<file path="src/rtl/mul_hilo_seq_pkg.sv">
// Shared constants and state encoding for the multiply sequencer and its
// HI/LO result register pair.
package mul_hilo_seq_pkg;

  localparam int DEF_WORD_W = 32;
  // Wide enough for the largest legal settle count (15).
  localparam int CNT_W = 4;

  typedef enum logic {
    ST_IDLE   = 1'b0,
    ST_SETTLE = 1'b1
  } state_t;

endpackage

</file>
<file path="src/rtl/mul_hilo_seq_if.sv">
// Control-unit facing bus of the multiply sequencer: operand request,
// multiplier drive/return, HI/LO direct writes and the busy/done handshake.
interface mul_hilo_seq_if #(
  parameter int WORD_W = mul_hilo_seq_pkg::DEF_WORD_W
);

  logic                  start;
  logic [WORD_W-1:0]     op_a;
  logic [WORD_W-1:0]     op_b;
  logic [WORD_W-1:0]     mul_m;
  logic [WORD_W-1:0]     mul_q;
  logic [2*WORD_W-1:0]   prod_in;
  logic                  hi_wr;
  logic [WORD_W-1:0]     hi_din;
  logic                  lo_wr;
  logic [WORD_W-1:0]     lo_din;
  logic [WORD_W-1:0]     hi_out;
  logic [WORD_W-1:0]     lo_out;
  logic                  busy;
  logic                  done;

  // master: control unit plus the external multiplier returning prod_in
  modport master (
    output start, op_a, op_b, prod_in, hi_wr, hi_din, lo_wr, lo_din,
    input  mul_m, mul_q, hi_out, lo_out, busy, done
  );

  modport slave (
    input  start, op_a, op_b, prod_in, hi_wr, hi_din, lo_wr, lo_din,
    output mul_m, mul_q, hi_out, lo_out, busy, done
  );

endinterface

</file>
<file path="src/rtl/mul_hilo_seq_hilo_reg.sv">
// HI/LO register pair: each half takes its direct write if enabled, otherwise
// the matching half of the product on a capture edge.
module hilo_reg
  import mul_hilo_seq_pkg::*;
#(
  parameter int WORD_W = DEF_WORD_W
) (
  input  logic                clock,
  input  logic                clear,
  input  logic                capture,
  input  logic [2*WORD_W-1:0] prod,
  input  logic                hi_wr,
  input  logic [WORD_W-1:0]   hi_din,
  input  logic                lo_wr,
  input  logic [WORD_W-1:0]   lo_din,
  output logic [WORD_W-1:0]   hi_out,
  output logic [WORD_W-1:0]   lo_out
);

  logic [1:0]             wr_vec;
  logic [1:0][WORD_W-1:0] din_vec;
  logic [1:0][WORD_W-1:0] cap_vec;
  logic [1:0][WORD_W-1:0] half_vec;

  // Index 1 is HI, index 0 is LO throughout.
  assign wr_vec  = {hi_wr, lo_wr};
  assign din_vec = {hi_din, lo_din};
  assign cap_vec = prod;

  genvar gi;
  generate
    for (gi = 0; gi < 2; gi++) begin : g_half
      logic [WORD_W-1:0] half_reg;

      // A direct write issued on the capture edge wins over the product.
      always_ff @(posedge clock or negedge clear) begin
        if (!clear) begin
          half_reg <= '0;
        end else if (wr_vec[gi]) begin
          half_reg <= din_vec[gi];
        end else if (capture) begin
          half_reg <= cap_vec[gi];
        end
      end

      assign half_vec[gi] = half_reg;
    end
  endgenerate

  assign hi_out = half_vec[1];
  assign lo_out = half_vec[0];

endmodule

</file>
<file path="src/rtl/mul_hilo_seq.sv">
// Multiply sequencer: latches operands for the external combinational
// multiplier, waits SETTLE_CYCLES edges, then captures the product into HI/LO.
module mul_hilo_seq
  import mul_hilo_seq_pkg::*;
#(
  parameter int WORD_W        = DEF_WORD_W,
  parameter int SETTLE_CYCLES = 2
) (
  input  logic           clock,
  input  logic           clear,
  mul_hilo_seq_if.slave  bus
);

  state_t             state_reg;
  logic [CNT_W-1:0]   cnt_reg;
  logic [WORD_W-1:0]  mul_m_reg;
  logic [WORD_W-1:0]  mul_q_reg;
  logic               busy_reg;
  logic               done_reg;
  logic               capture;

  assign capture = (state_reg == ST_SETTLE) && (cnt_reg == CNT_W'(1));

  always_ff @(posedge clock or negedge clear) begin
    if (!clear) begin
      state_reg <= ST_IDLE;
      cnt_reg   <= '0;
      mul_m_reg <= '0;
      mul_q_reg <= '0;
      busy_reg  <= 1'b0;
      done_reg  <= 1'b0;
    end else begin
      done_reg <= 1'b0;
      case (state_reg)
        ST_IDLE: begin
          if (bus.start) begin
            mul_m_reg <= bus.op_a;
            mul_q_reg <= bus.op_b;
            cnt_reg   <= CNT_W'(SETTLE_CYCLES);
            busy_reg  <= 1'b1;
            state_reg <= ST_SETTLE;
          end
        end
        ST_SETTLE: begin
          // start is deliberately ignored here; operands stay frozen.
          if (cnt_reg == CNT_W'(1)) begin
            cnt_reg   <= '0;
            done_reg  <= 1'b1;
            busy_reg  <= 1'b0;
            state_reg <= ST_IDLE;
          end else begin
            cnt_reg <= cnt_reg - CNT_W'(1);
          end
        end
        default: begin
          state_reg <= ST_IDLE;
        end
      endcase
    end
  end

  hilo_reg #(
    .WORD_W (WORD_W)
  ) u_hilo_reg (
    .clock   (clock),
    .clear   (clear),
    .capture (capture),
    .prod    (bus.prod_in),
    .hi_wr   (bus.hi_wr),
    .hi_din  (bus.hi_din),
    .lo_wr   (bus.lo_wr),
    .lo_din  (bus.lo_din),
    .hi_out  (bus.hi_out),
    .lo_out  (bus.lo_out)
  );

  assign bus.mul_m = mul_m_reg;
  assign bus.mul_q = mul_q_reg;
  assign bus.busy  = busy_reg;
  assign bus.done  = done_reg;

endmodule

</file>
<file path="src/flat_wrapper.sv">
// flat-port wrapper written by rule: the top's interface ports become plain ports
module mul_hilo_seq_flat import mul_hilo_seq_pkg::*;
#(
  parameter int WORD_W        = DEF_WORD_W,
  parameter int SETTLE_CYCLES = 2
)
  (clock, clear, bus_start, bus_op_a, bus_op_b, bus_prod_in, bus_hi_wr, bus_hi_din, bus_lo_wr, bus_lo_din, bus_mul_m, bus_mul_q, bus_hi_out, bus_lo_out, bus_busy, bus_done);
  mul_hilo_seq_if #(.WORD_W(WORD_W)) bus_i ();
  input  logic clock;
  input  logic clear;
  input wire logic [$bits(bus_i.start)-1:0] bus_start;
  input wire logic [$bits(bus_i.op_a)-1:0] bus_op_a;
  input wire logic [$bits(bus_i.op_b)-1:0] bus_op_b;
  input wire logic [$bits(bus_i.prod_in)-1:0] bus_prod_in;
  input wire logic [$bits(bus_i.hi_wr)-1:0] bus_hi_wr;
  input wire logic [$bits(bus_i.hi_din)-1:0] bus_hi_din;
  input wire logic [$bits(bus_i.lo_wr)-1:0] bus_lo_wr;
  input wire logic [$bits(bus_i.lo_din)-1:0] bus_lo_din;
  output wire logic [$bits(bus_i.mul_m)-1:0] bus_mul_m;
  output wire logic [$bits(bus_i.mul_q)-1:0] bus_mul_q;
  output wire logic [$bits(bus_i.hi_out)-1:0] bus_hi_out;
  output wire logic [$bits(bus_i.lo_out)-1:0] bus_lo_out;
  output wire logic [$bits(bus_i.busy)-1:0] bus_busy;
  output wire logic [$bits(bus_i.done)-1:0] bus_done;
  assign bus_i.start = bus_start;
  assign bus_i.op_a = bus_op_a;
  assign bus_i.op_b = bus_op_b;
  assign bus_i.prod_in = bus_prod_in;
  assign bus_i.hi_wr = bus_hi_wr;
  assign bus_i.hi_din = bus_hi_din;
  assign bus_i.lo_wr = bus_lo_wr;
  assign bus_i.lo_din = bus_lo_din;
  assign bus_mul_m = bus_i.mul_m;
  assign bus_mul_q = bus_i.mul_q;
  assign bus_hi_out = bus_i.hi_out;
  assign bus_lo_out = bus_i.lo_out;
  assign bus_busy = bus_i.busy;
  assign bus_done = bus_i.done;
  mul_hilo_seq #(.WORD_W(WORD_W), .SETTLE_CYCLES(SETTLE_CYCLES)) u_core (.clock(clock), .clear(clear), .bus(bus_i));
endmodule
</file>
<file path="config.mk">
export PLATFORM = asap7
export DESIGN_NAME = mul_hilo_seq_flat
export DESIGN_NICKNAME = d
export VERILOG_FILES = /design/src/rtl/mul_hilo_seq_pkg.sv /design/src/rtl/mul_hilo_seq_if.sv /design/src/rtl/mul_hilo_seq_hilo_reg.sv /design/src/rtl/mul_hilo_seq.sv /design/src/flat_wrapper.sv
export SDC_FILE = /design/constraint.sdc
export NUM_CORES = 1
export LEC_CHECK = 0
export BUFFER_PORTS_ARGS = -buffer_cell BUFx2_ASAP7_75t_R
export CAP_MARGIN = 20
export CORE_MARGIN = 1
export CORE_UTILIZATION = 44
export CORNER = WC
export DETAILED_ROUTE_END_ITERATION = 10
export GPL_TIMING_DRIVEN = 0
export HOLD_SLACK_MARGIN = 10.0
export PLACE_DENSITY_LB_ADDON = 0.25
export SLEW_MARGIN = 20
export SYNTH_ARGS = -nofsm -noshare
export SYNTH_HDL_FRONTEND = slang
export SYNTH_SLANG_ARGS = --single-unit
</file>
<file path="constraint.sdc">
# times in ps, capacitances in fF
create_clock -name clock -period 353 [get_ports clock]
set_input_delay 52.95 -clock clock [delete_from_list [all_inputs] [get_ports clock]]
set_output_delay 52.95 -clock clock [all_outputs]
set_load 10 [all_outputs]
</file>
==> results of run 1 <==
## stage by stage
step / TNS, ps / hold slack [ps]
5_1_grt: -2326 / 8.78
2_1_floorplan: -1559 / 24.7
3_5_place_dp: -5346 / 72.4
4_1_cts: -2037 / -37.3
6_report: -1481 / 15.5
3_3_place_gp: -21742 / 87.6
## power by group
group | leakage (nW) | total [mW] | switching (mW) | internal [mW]
Clock | 105 | 0.366 | 0.154 | 0.212
Sequential | 334 | 0.601 | 0.0691 | 0.532
Combinational | 1390 | 1.50 | 0.872 | 0.622
Total | 1830 | 2.46 | 1.09 | 1.37
## kinds of logic after synthesis
group / share of synthesized area, %
compound gates: 22.5
buf+inv: 9.81
simple gates: 13.0
flops: 54.3
xor+xnor: 0.340
other cells: 0.0464
## final cells by class
cell class	count	area, µm²	share of cell area [%]
Inverter	138	6.12	3.58
Clock buffer	22	4.33	2.53
Multi-Input combinational cell	340	33.8	19.8
Timing Repair Buffer	764	61.4	35.9
Buffer	38	3.63	2.12
Tie cell	135	5.90	3.45
Timing Repair inverter	1	0.0729	0.0426
Tap cell	106	3.09	1.81
Sequential cell	135	51.2	29.9
Clock inverter	10	1.40	0.819
## layer usage
layer  track usage [%]  up-vias  wire [µm]
M5                4.45        0        154
M1                   -     3764          -
M7                   0        -          0
M2                24.1     5294        990
M4                6.95      178        506
M3                23.8      973       1660
M6                   0        0          0
## how the worst max path moves through the flow
stage	end	slack (ps)	cells past startpoint
finish	u_core.u_hilo_reg.lo_out[7]$_DFFE_PN0P_	-33	7
floorplan	u_core.u_hilo_reg.hi_out[22]$_DFFE_PN0P_	-27	6
global placement	u_core.u_hilo_reg.hi_out[10]$_DFFE_PN0P_	-129	1
detailed placement	u_core.u_hilo_reg.hi_out[26]$_DFFE_PN0P_	-70	6
CTS	u_core.u_hilo_reg.hi_out[26]$_DFFE_PN0P_	-37	6
global route	u_core.u_hilo_reg.lo_out[7]$_DFFE_PN0P_	-44	7
## worst max-delay path, delay by kind of cell (launching register included)
kind                   cells  cell delay (ps)
DFF                        1               95
AOI/OAI and AO/OA          2               70
and+or+nand+nor            2               93
buffers and inverters      3               92
## timing repair
action                                  4_1_cts  5_1_grt
endpoints found under the setup margin      193      199
hold buffers                                254      115
hold endpoints to repair                    178      100
setup buffers                                 6       59
cloned                                        3        0
pin swaps                                    14        9
## cell usage in the layout, fill, tap and decap left out, types with 2 or more instances in the layout
cell          netlist  routed
INVx3               1       3
INVx4               0       2
BUFx4f              1      41
AO21x1            129     129
AO22x1              2       2
BUFx8               0       3
NAND2x1             5       4
BUFx24              0       2
BUFx10              0      19
BUFx6f              3      37
INVx6               0       2
AND2x2             63      63
INVx1             137     135
INVx2               0       2
OA21x2              4       4
CKINVDCx5p33        0       2
DFFASRHQNx1       135     135
BUFx3               5      73
INVx5               0       3
BUFx2              30     647
NOR2x1             65      65
OA22x2             61      61
AND3x1              2       2
TIEHIx1             1     135
==> metrics.md, run 1 <==
| Metric | Value |
|---|---|
| Status | complete, but fails checks |
| Failing checks | setup timing |
| Ys async rst share | 100% |
| VDD IR max | 6780 µV |
| Crit path kind | reg -> reg |
| I/O Buffers | roughly 330 |
| Unrepaired setup endpoints after global routing | true |
| Slowest-stage cell, CP | DFFASRHQNx1 |
| Ant diodes | 0 |
| Via/cell ratio | 6.04 |
| Via count | 10200 |
| CP endpoint kind | flip-flop |
| Slew Viols, Final | 0 |
| Initial DRC count | around 210 |
| Non-filler cells, final | approximately 1700 |
| Placement-stage cell area | 128 µm² |
| Final setup fails | 60 |
| Die extent in x | 16.6 µm |
| Setup slack, reg-to-reg | -33 ps |
| Final net count | approximately 1800 |
| FF-to-FF Start | u_core.cnt_reg[2]$_DFFE_PN0P_ |
| DP HPWL | 1870 µm |
| Initial core utilization | a little under half |
| Area growth, synth to finish | 81.4% |
| Cell taking the most area after synthesis | DFFASRHQNx1 |
| Synth area leaders | DFFASRHQNx1 (54%), AO21x1 (12%), OA22x2 (9.4%) |
| Primary FF master, synth | DFFASRHQNx1 |
| Worst-Margin Slew | between 100 and 150 ps |
| Top-area cell type share of the netlist area | roughly 54% |
| Core ar. | around 210 µm² |
| Clock latency on the worst-skew pair | 122 ps |
| Netlist cell types | 25 |
| Fin util | 81.9% |
| Pre-CTS setup slack | -70.1 ps |
| Largest net degree at the start of global routing | 48 |
| Pleak | ~1800 nW |
| Placed cells | 1221 |
| Fin crit share | 109% |
| DRC | 0 |
| Synth Register Bits | between 100 and 150 |
| Htree depth | 4 |
| Tot Pwr | 2.46 mW |
| CTS tree | built |
| Fillers | 770 |
| Gp weighted congestion | 0.566 |
| Worst Hold End | u_core.bus.mul_m[30]$_DFFE_PN0P_ |
| HP Start | bus_op_a[30] |
| CTS Buf Count | 17 |
| Clock-pin transition on the worst setup and hold timing paths | 24 ps |
| Setup WS post-layout | -32.7 ps |
| Overflow after GRT | 0 |
| Cell Pwr Density | 14400 nW/µm² |
| Die height | 16.6 µm |
| Min cycle time layout | 386 ps |
| Crit Reg-Reg Endpoint | u_core.u_hilo_reg.lo_out[7]$_DFFE_PN0P_ |
| Most common cell in the synthesized netlist | INVx1 |
| Ys Warns | 1 |
| Root Buffer Master | BUFx4 |
| Post-synth top cells | INVx1 (137), DFFASRHQNx1 (135), AO21x1 (129) |
| Clock sink count | 135 |
| First-pass GRT wire length | 4320 µm |
| Post-synthesis sequential area ratio | 54.3% |
| Final ANT Viol Nets | 0 |
| DIE AREA | about 280 µm² |
| DR pass1 iterations | 4 |
| Worst reg2reg path depth | 7 |
| Most Frequent Cell on Critical Path | BUFx6f |
| WL per Instance | slightly below 2 µm |
| Worst path required time | 444 ps |
| Longest Clk Path Bufs | 2 |
| Cells after Synth | 653 |
| Fraction of layout cells with a size suffix above 1 | 61.3% |
| Vias in the first global route | 8841 |
| Cell Rows | 53 |
| CP startpoint | u_core.cnt_reg[2]$_DFFE_PN0P_ |
| CP Launch Type | flip-flop |
| Avg Inst Size Synth | approximately 0.14 µm² |
| Clock Skew | approximately 7.5 ps |
| Hold path depth | 4 |
| Worst-path cell chain | NAND2x1 > OR4x2 > BUFx6f > INVx5 > BUFx6f > AO21x1 > OA22x2 |
| Critical Path Max Stage Delay | 95 ps |
| Routed WL | 3310 µm |
| Worst Hold Class | in -> reg |
| Post-Syn Area | about 94 µm² |
| FMAX | 2590 MHz |
| Crit path DAT | 477 ps |
| Slew headroom | between 50% and 60% |
| Total GRT Usage | 12.0% |
| Crit path max fanout | 10 |
| Maximum Capacitance Violations | 0 |
| Post-Layout Inst Area | 171 µm² |
| Hold Fails Final Rpt | 0 |
| Ports | ~330 |
Note: power is estimated with default switching activity, not from simulation.
==> inputs of run 2 (changes only) <==
--- a/config.mk
+++ b/config.mk
@@ -5,10 +5,11 @@
 export SDC_FILE = /design/constraint.sdc
 export NUM_CORES = 1
 export LEC_CHECK = 0
+export ABC_AREA = 1
 export BUFFER_PORTS_ARGS = -buffer_cell BUFx2_ASAP7_75t_R
 export CAP_MARGIN = 20
 export CORE_MARGIN = 1
-export CORE_UTILIZATION = 44
+export CORE_UTILIZATION = 46
 export CORNER = WC
 export DETAILED_ROUTE_END_ITERATION = 10
 export GPL_TIMING_DRIVEN = 0
==> metrics.md, run 2 <==
| Metric | Value |
|---|---|
| Ant diodes | 0 |
| Slew headroom | roughly 60% |
| Most common cell after layout, fill and taps aside | BUFx2 |
| Final setup fails | 5 |
| Gp weighted congestion | between 0.5 and 0.6 |
| Ys Warns | 1 |
| Crit path DAT | 446 ps |
| Slowest-stage cell, CP | DFFASRHQNx1 |
| Unrepaired setup endpoints after global routing | true |
| Placed cells | 1363 |
| Setup TNS | -4.85 ps |
| WL M4 | 370 µm |
| Fillers | 1149 |
| Multi-input gate area | 45.8 µm² |
| Most common cell in the synthesized netlist | INVx1 |
| CTS Buf Count | 17 |
| Largest net degree at the start of global routing | 52 |
| Total GRT Usage | 11.5% |
| Vias in the first global route | 9429 |
| Primary FF master, synth | DFFASRHQNx1 |
| Clk pwr share | 15.5% |
| Sequential share of power | between 20% and 30% |
| Worst-Margin Slew | 128 ps |
| Internal Power | between 1 and 1.5 mW |
| Root Buffer Master | BUFx4 |
| Slew Viols, Final | 0 |
| I/O Buffers | 326 |
| Net Sw Frac | a little under half |
| Tot Pwr | 2.23 mW |
| Reg area | 51.2 µm² |
| Status | complete, but fails checks |
| Via count | 9402 |
| Overflow after GRT | 0 |
| Worst reg2reg path depth | 7 |
| Die extent in x | 17.2 µm |
| Hold Fails Final Rpt | 0 |
| CP endpoint kind | flip-flop |
| DR pass1 iterations | 4 |
| Combinational power share | about 59% |
| Critical Path Max Stage Delay | 105 ps |
| Final ANT Viol Nets | 0 |
| Maximum Capacitance Violations | 0 |
| Pleak | 1800 nW |
| Post-synth top cells | INVx1 (137), NAND2x1 (136), DFFASRHQNx1 (135) |
| CP endpoint | u_core.u_hilo_reg.lo_out[21]$_DFFE_PN0P_ |
| Initial core utilization | 46.4% |
| M2 wire length | about 920 µm |
| Core ar. | around 230 µm² |
| CP Launch Type | flip-flop |
| Fin crit share | 101% |
| Top-area cell type share of the netlist area | 48.1% |
| Fraction of layout cells with a size suffix above 1 | 51.4% |
| Worst Hold Class | in -> reg |
| Longest Clk Path Bufs | 2 |
| Initial DRC count | 133 |
| FF-to-FF Start | u_core.state_reg$_DFF_PN0_ |
| CTS tree | built |
| Die height | 17.2 µm |
| WL per Instance | about 1.8 µm |
| Failing checks | setup timing |
| DIE AREA | 296 µm² |
| CP startpoint | u_core.state_reg$_DFF_PN0_ |
| Worst-path cell chain | BUFx3 > NOR3x2 > AOI21x1 > BUFx6f > BUFx12f > NAND2x1 > NAND2x2 |
| Setup slack, reg-to-reg | -2 ps |
| Clock latency on the worst-skew pair | 122 ps |
| M3 WL post-DR | 1400 µm |
| Final net count | 1685 |
| Post-synthesis sequential area ratio | 48.1% |
| Via/cell ratio | 5.83 |
| Crit Reg-Reg Endpoint | u_core.u_hilo_reg.lo_out[21]$_DFFE_PN0P_ |
| Most frequent cells in the layout | BUFx2 (426), DFFASRHQNx1 (135), TIEHIx1 (135), AO21x1 (130), INVx1 (129) |
| Htree depth | 4 |
| First-pass GRT wire length | 4460 µm |
| Cell Rows | 56 |
| Avg Inst Size Synth | 0.135 µm² |
| Cell Pwr Density | approximately 13000 nW/µm² |
| Cell taking the most area after synthesis | DFFASRHQNx1 |
| Clock-pin transition on the worst setup and hold timing paths | approximately 23 ps |
| Clock sink count | 135 |
| DP HPWL | 1930 µm |
| Non-filler cells, final | 1613 |
| Cells after Synth | 789 |
| Crit path kind | reg -> reg |
| DRC | 0 |
| Ports | 327 |
| Worst path required time | 444 ps |
| Sw Pwr | approximately 1.1 mW |
| Clock Skew | 7.87 ps |
| Ys async rst share | 100% |
| VDD IR max | about 6800 µV |
| Crit path max fanout | 10 |
| Synth area leaders | DFFASRHQNx1 (48%), NAND2x1 (11%), AO21x1 (11%) |
| FMAX | 2820 MHz |
| Area growth, synth to finish | 59.3% |
| Setup WS post-layout | -2.11 ps |
| Netlist cell types | 17 |
| Post-Syn Area | 106 µm² |
| Synth Register Bits | 135 |
| Routed WL | around 2800 µm |
| Min cycle time layout | ~360 ps |
-- run 2: worst min path at each step --
| stage | to | from | cells after the start |
|---|---|---|---|
| 2_1_floorplan | u_core.bus.busy$_DFFE_PN0P_ | clear | 0 |
| 3_3_place_gp | u_core.bus.busy$_DFFE_PN0P_ | u_core.bus.busy$_DFFE_PN0P_ | 1 |
| 3_5_place_dp | u_core.u_hilo_reg.lo_out[23]$_DFFE_PN0P_ | clear | 1 |
| 4_1_cts | u_core.u_hilo_reg.hi_out[2]$_DFFE_PN0P_ | bus_hi_din[2] | 5 |
| 5_1_grt | u_core.u_hilo_reg.lo_out[26]$_DFFE_PN0P_ | bus_lo_din[26] | 5 |
| 6_report | u_core.u_hilo_reg.hi_out[3]$_DFFE_PN0P_ | bus_hi_din[3] | 5 |
-- run 2: per-stage QoR --
| stage | hold WS, ps | setup WS, ps | utilization [%] | area, µm² |
|---|---|---|---|---|
| floorplan | 24.7 | 0.236 | - | 112 |
| global placement | 83.6 | -138 | 60.7 | 139 |
| detailed placement | 74.7 | -36.4 | 61.1 | 140 |
| CTS | 12.1 | 0.0742 | 71.4 | 164 |
| global route | 11.0 | -13.7 | 73.9 | 170 |
| finish | 15.2 | -2.11 | 73.9 | 170 |
-- run 2: cell families (layout without fill, tap and decap cells) --
kind of cell	count (synthesis)	after routing	share of synthesized area, %
compound gates	138	138	11.5
buf+inv	183	761	9.60
flops	135	135	48.1
other cells	1	135	0.0411
simple gates	332	332	30.7
-- run 2: timing repair --
action / in CTS / in global routing
setup buffers: 12 / 6
hold buffers: 196 / 0
endpoints found under the setup margin: 197 / 185
endpoints found under the hold margin: 179 / 0
pin swaps: 5 / 4
cloned: 4 / 0
-- run 2: critical path, delay by kind of cell (launching register included) --
| kind | cells | cell delay [ps] |
|---|---|---|
| simple gates | 3 | 63 |
| compound gates | 1 | 33 |
| flops | 1 | 105 |
| buf+inv | 3 | 118 |
-- run 2: area by class of cell --
| cell class | count | area share [%] |
|---|---|---|
| Buffer | 45 | 3.13 |
| Clock buffer | 19 | 2.13 |
| Clock inverter | 13 | 1.44 |
| Inverter | 138 | 3.65 |
| Multi-Input combinational cell | 470 | 27.0 |
| Sequential cell | 135 | 30.2 |
| Tap cell | 112 | 1.93 |
| Tie cell | 135 | 3.48 |
| Timing Repair Buffer | 546 | 27.1 |
-- run 2: per-layer routing --
metal	vias up	part of all wire (%)	GRT usage, %
M2	4813	32	23.9
M7	-	0	0
M6	0	0	0
M4	178	13	5.41
M5	0	5.1	3.99
M3	751	49	23.3
M1	3660	-	-
-- run 2: power groups by stage --
stage,logic [mW],clock network [mW],registers [mW]
2_1_floorplan,0.902,0,0.566
3_3_place_gp,1.13,0,0.571
3_5_place_dp,1.14,0,0.571
4_1_cts,1.22,0.351,0.562
5_1_grt,1.36,0.362,0.570
6_report,1.32,0.347,0.564
==> inputs of run 3 (changes only) <==
--- a/config.mk
+++ b/config.mk
@@ -8,8 +8,10 @@
 export ABC_AREA = 1
 export BUFFER_PORTS_ARGS = -buffer_cell BUFx2_ASAP7_75t_R
 export CAP_MARGIN = 20
+export CELL_PAD_IN_SITES_DETAIL_PLACEMENT = 1
+export CELL_PAD_IN_SITES_GLOBAL_PLACEMENT = 1
 export CORE_MARGIN = 1
-export CORE_UTILIZATION = 46
+export CORE_UTILIZATION = 35
 export CORNER = WC
 export DETAILED_ROUTE_END_ITERATION = 10
 export GPL_TIMING_DRIVEN = 0
==> metrics.md, run 3 (synthesis results as in run 2) <==
| Metric | Value |
|---|---|
| Critical Path Max Stage Delay | 93 ps |
| Htree depth | 4 |
| Via count | ~9600 |
| Net Sw Frac | between 40% and 50% |
| DRC | 0 |
| Cell Pwr Density | approximately 13000 nW/µm² |
| Pleak | 1890 nW |
| Area growth, synth to finish | 62.4% |
| FMAX | 2830 MHz |
| Initial core utilization | 35.4% |
| DP HPWL | 2170 µm |
| Fraction of layout cells with a size suffix above 1 | 52.6% |
| Via/cell ratio | about 5.9 |
| Overflow after GRT | 0 |
| First-pass GRT wire length | roughly 5000 µm |
| Critical path buffers and inverters | 4 |
| Longest Clk Path Bufs | 2 |
| Fin crit share | 100% |
| Clock sink count | 135 |
| Hold Fails Final Rpt | 0 |
| DR pass1 iterations | 4 |
| Sequential share of power | 24.7% |
| Pre-CTS setup slack | -39.8 ps |
| CP Launch Type | flip-flop |
| Unrepaired setup endpoints after global routing | true |
| Vias in the first global route | 9781 |
| Most frequent cells in the layout | BUFx2 (432), DFFASRHQNx1 (135), TIEHIx1 (135), AO21x1 (130), NAND2x1 (122) |
| Combinational power share | 60.3% |
| Final setup fails | 0 |
| VDD IR max | approximately 3900 µV |
| CTS Buf Count | 17 |
| Initial DRC count | between 100 and 150 |
| Internal Power | roughly 1.2 mW |
| Ant diodes | 0 |
| Cell Rows | between 60 and 70 |
| Clk pwr share | 15.0% |
| Most common cell after layout, fill and taps aside | BUFx2 |
| Min cycle time layout | about 350 ps |
| Clock Skew | 8.62 ps |
| CTS tree | built |
| Worst-Margin Slew | 142 ps |
| Most Frequent Cell on Critical Path | NAND2x2 |
| Clock-pin transition on the worst setup and hold timing paths | 24 ps |
| Total GRT Usage | 10.2% |
| Sw Pwr | 1.08 mW |
| I/O Buffers | 326 |
| Die extent in x | 19.4 µm |
| Worst path required time | between 400 and 500 ps |
| Largest net degree at the start of global routing | 50 |
| Routed WL | 3280 µm |
| CP endpoint kind | flip-flop |
| WL per Instance | 2.01 µm |
| Ports | 327 |
| Root Buffer Master | BUFx4 |
| Maximum Capacitance Violations | 0 |
| Setup WS post-layout | between 0.1 and 0.15 ps |
| Die height | 19.4 µm |
| Status | completed |
| Final net count | about 1700 |
| Crit path kind | reg -> reg |
| Tot Pwr | roughly 2.3 mW |
| Worst Hold Class | in -> reg |
| Core ar. | 300 µm² |
| Worst-path cell chain | BUFx3 > INVx4 > NAND2x2 > OAI21x1 > BUFx6f > BUFx12f > NAND2x1 > NAND2x2 |
| Top Family by Delay on Critical Path | buffers and inverters |
| DIE AREA | 378 µm² |
| Gp weighted congestion | around 0.57 |
| Final ANT Viol Nets | 0 |
| Slew headroom | 55.7% |
| Slowest-stage cell, CP | DFFASRHQNx1 |
| Clock latency on the worst-skew pair | 125 ps |
| Slew Viols, Final | 0 |
| Crit path max fanout | 8 |
| Crit path DAT | 443 ps |
## run 3: cell types whose count changed in the layout (fill, tap and decap cells not counted), sizes merged
cell | previous run | this run
BUF | 610 | 617
INV | 146 | 149
CKINVDC | 5 | 1
## run 3: final cells by class
type                       instances  area (µm²)
clock inverter                    12        1.33
timing repair buffer             552        49.2
multi-input combinational        470        45.9
inverter                         138        6.36
buffer                            45        5.37
tap                              128        3.73
sequential                       135        51.2
tie                              135        5.90
clock buffer                      20        3.85
fill                            2284         128
## run 3: path summary, 6_finish.rpt
path	from	end	slack, ps	depth (start not counted)
setup reg to reg	u_core.state_reg$_DFF_PN0_	u_core.u_hilo_reg.lo_out[9]$_DFFE_PN0P_	0.1	8
min in group asynchronous	clear	u_core.u_hilo_reg.lo_out[17]$_DFFE_PN0P_	25	5
max in group asynchronous	clear	u_core.bus.mul_m[0]$_DFFE_PN0P_	214	6
hold reg to reg	u_core.cnt_reg[1]$_DFFE_PN0P_	u_core.cnt_reg[1]$_DFFE_PN0P_	98	1
setup / recovery	u_core.state_reg$_DFF_PN0_	u_core.u_hilo_reg.lo_out[9]$_DFFE_PN0P_	0.1	8
hold / removal	bus_lo_din[19]	u_core.u_hilo_reg.lo_out[19]$_DFFE_PN0P_	14	5
## run 3: what timing repair did
item	4_1_cts	5_1_grt
gates cloned	1	3
endpoints found under the setup margin	226	197
hold buffers	196	8
setup buffers	10	6
pin swaps	4	6
hold endpoints to repair	187	6
## run 3: worst min-delay path, cell delays in order
cell	delay, ps
BUFx2	23
AND2x2	27
AO21x1	31
NAND2x2	19
NAND2x2	10
## run 3: power by group through the flow
stage / sequential (mW) / combinational, mW / clock, mW
2_1_floorplan: 0.566 / 0.902 / 0
3_3_place_gp: 0.571 / 1.14 / 0
3_5_place_dp: 0.571 / 1.14 / 0
4_1_cts: 0.562 / 1.24 / 0.352
5_1_grt: 0.573 / 1.43 / 0.362
6_report: 0.567 / 1.39 / 0.346
## run 3: stage by stage
step           cells  utilization, %  setup TNS [ps]  hold WS, ps  area, µm²
5_1_grt         1635            57.5            -261         9.36        173
3_3_place_gp    1377            46.5          -21999         83.6        140
4_1_cts         1618            54.3               0         11.4        163
3_5_place_dp    1379            46.8           -3023         69.1        141
6_report        1635            57.5               0         14.4        173
2_1_floorplan    923               -               0         24.7        112
## run 3: routing by layer
| layer | vias to the layer above | track usage [%] | routed length, µm |
|---|---|---|---|
| M3 | 666 | 20.4 | 1560 |
| M7 | - | 0 | 0 |
| M6 | 0 | 0 | 0 |
| M1 | 3672 | - | - |
| M2 | 5085 | 21.1 | 1170 |
| M5 | 0 | 3.74 | 179 |
| M4 | 179 | 5.11 | 372 |
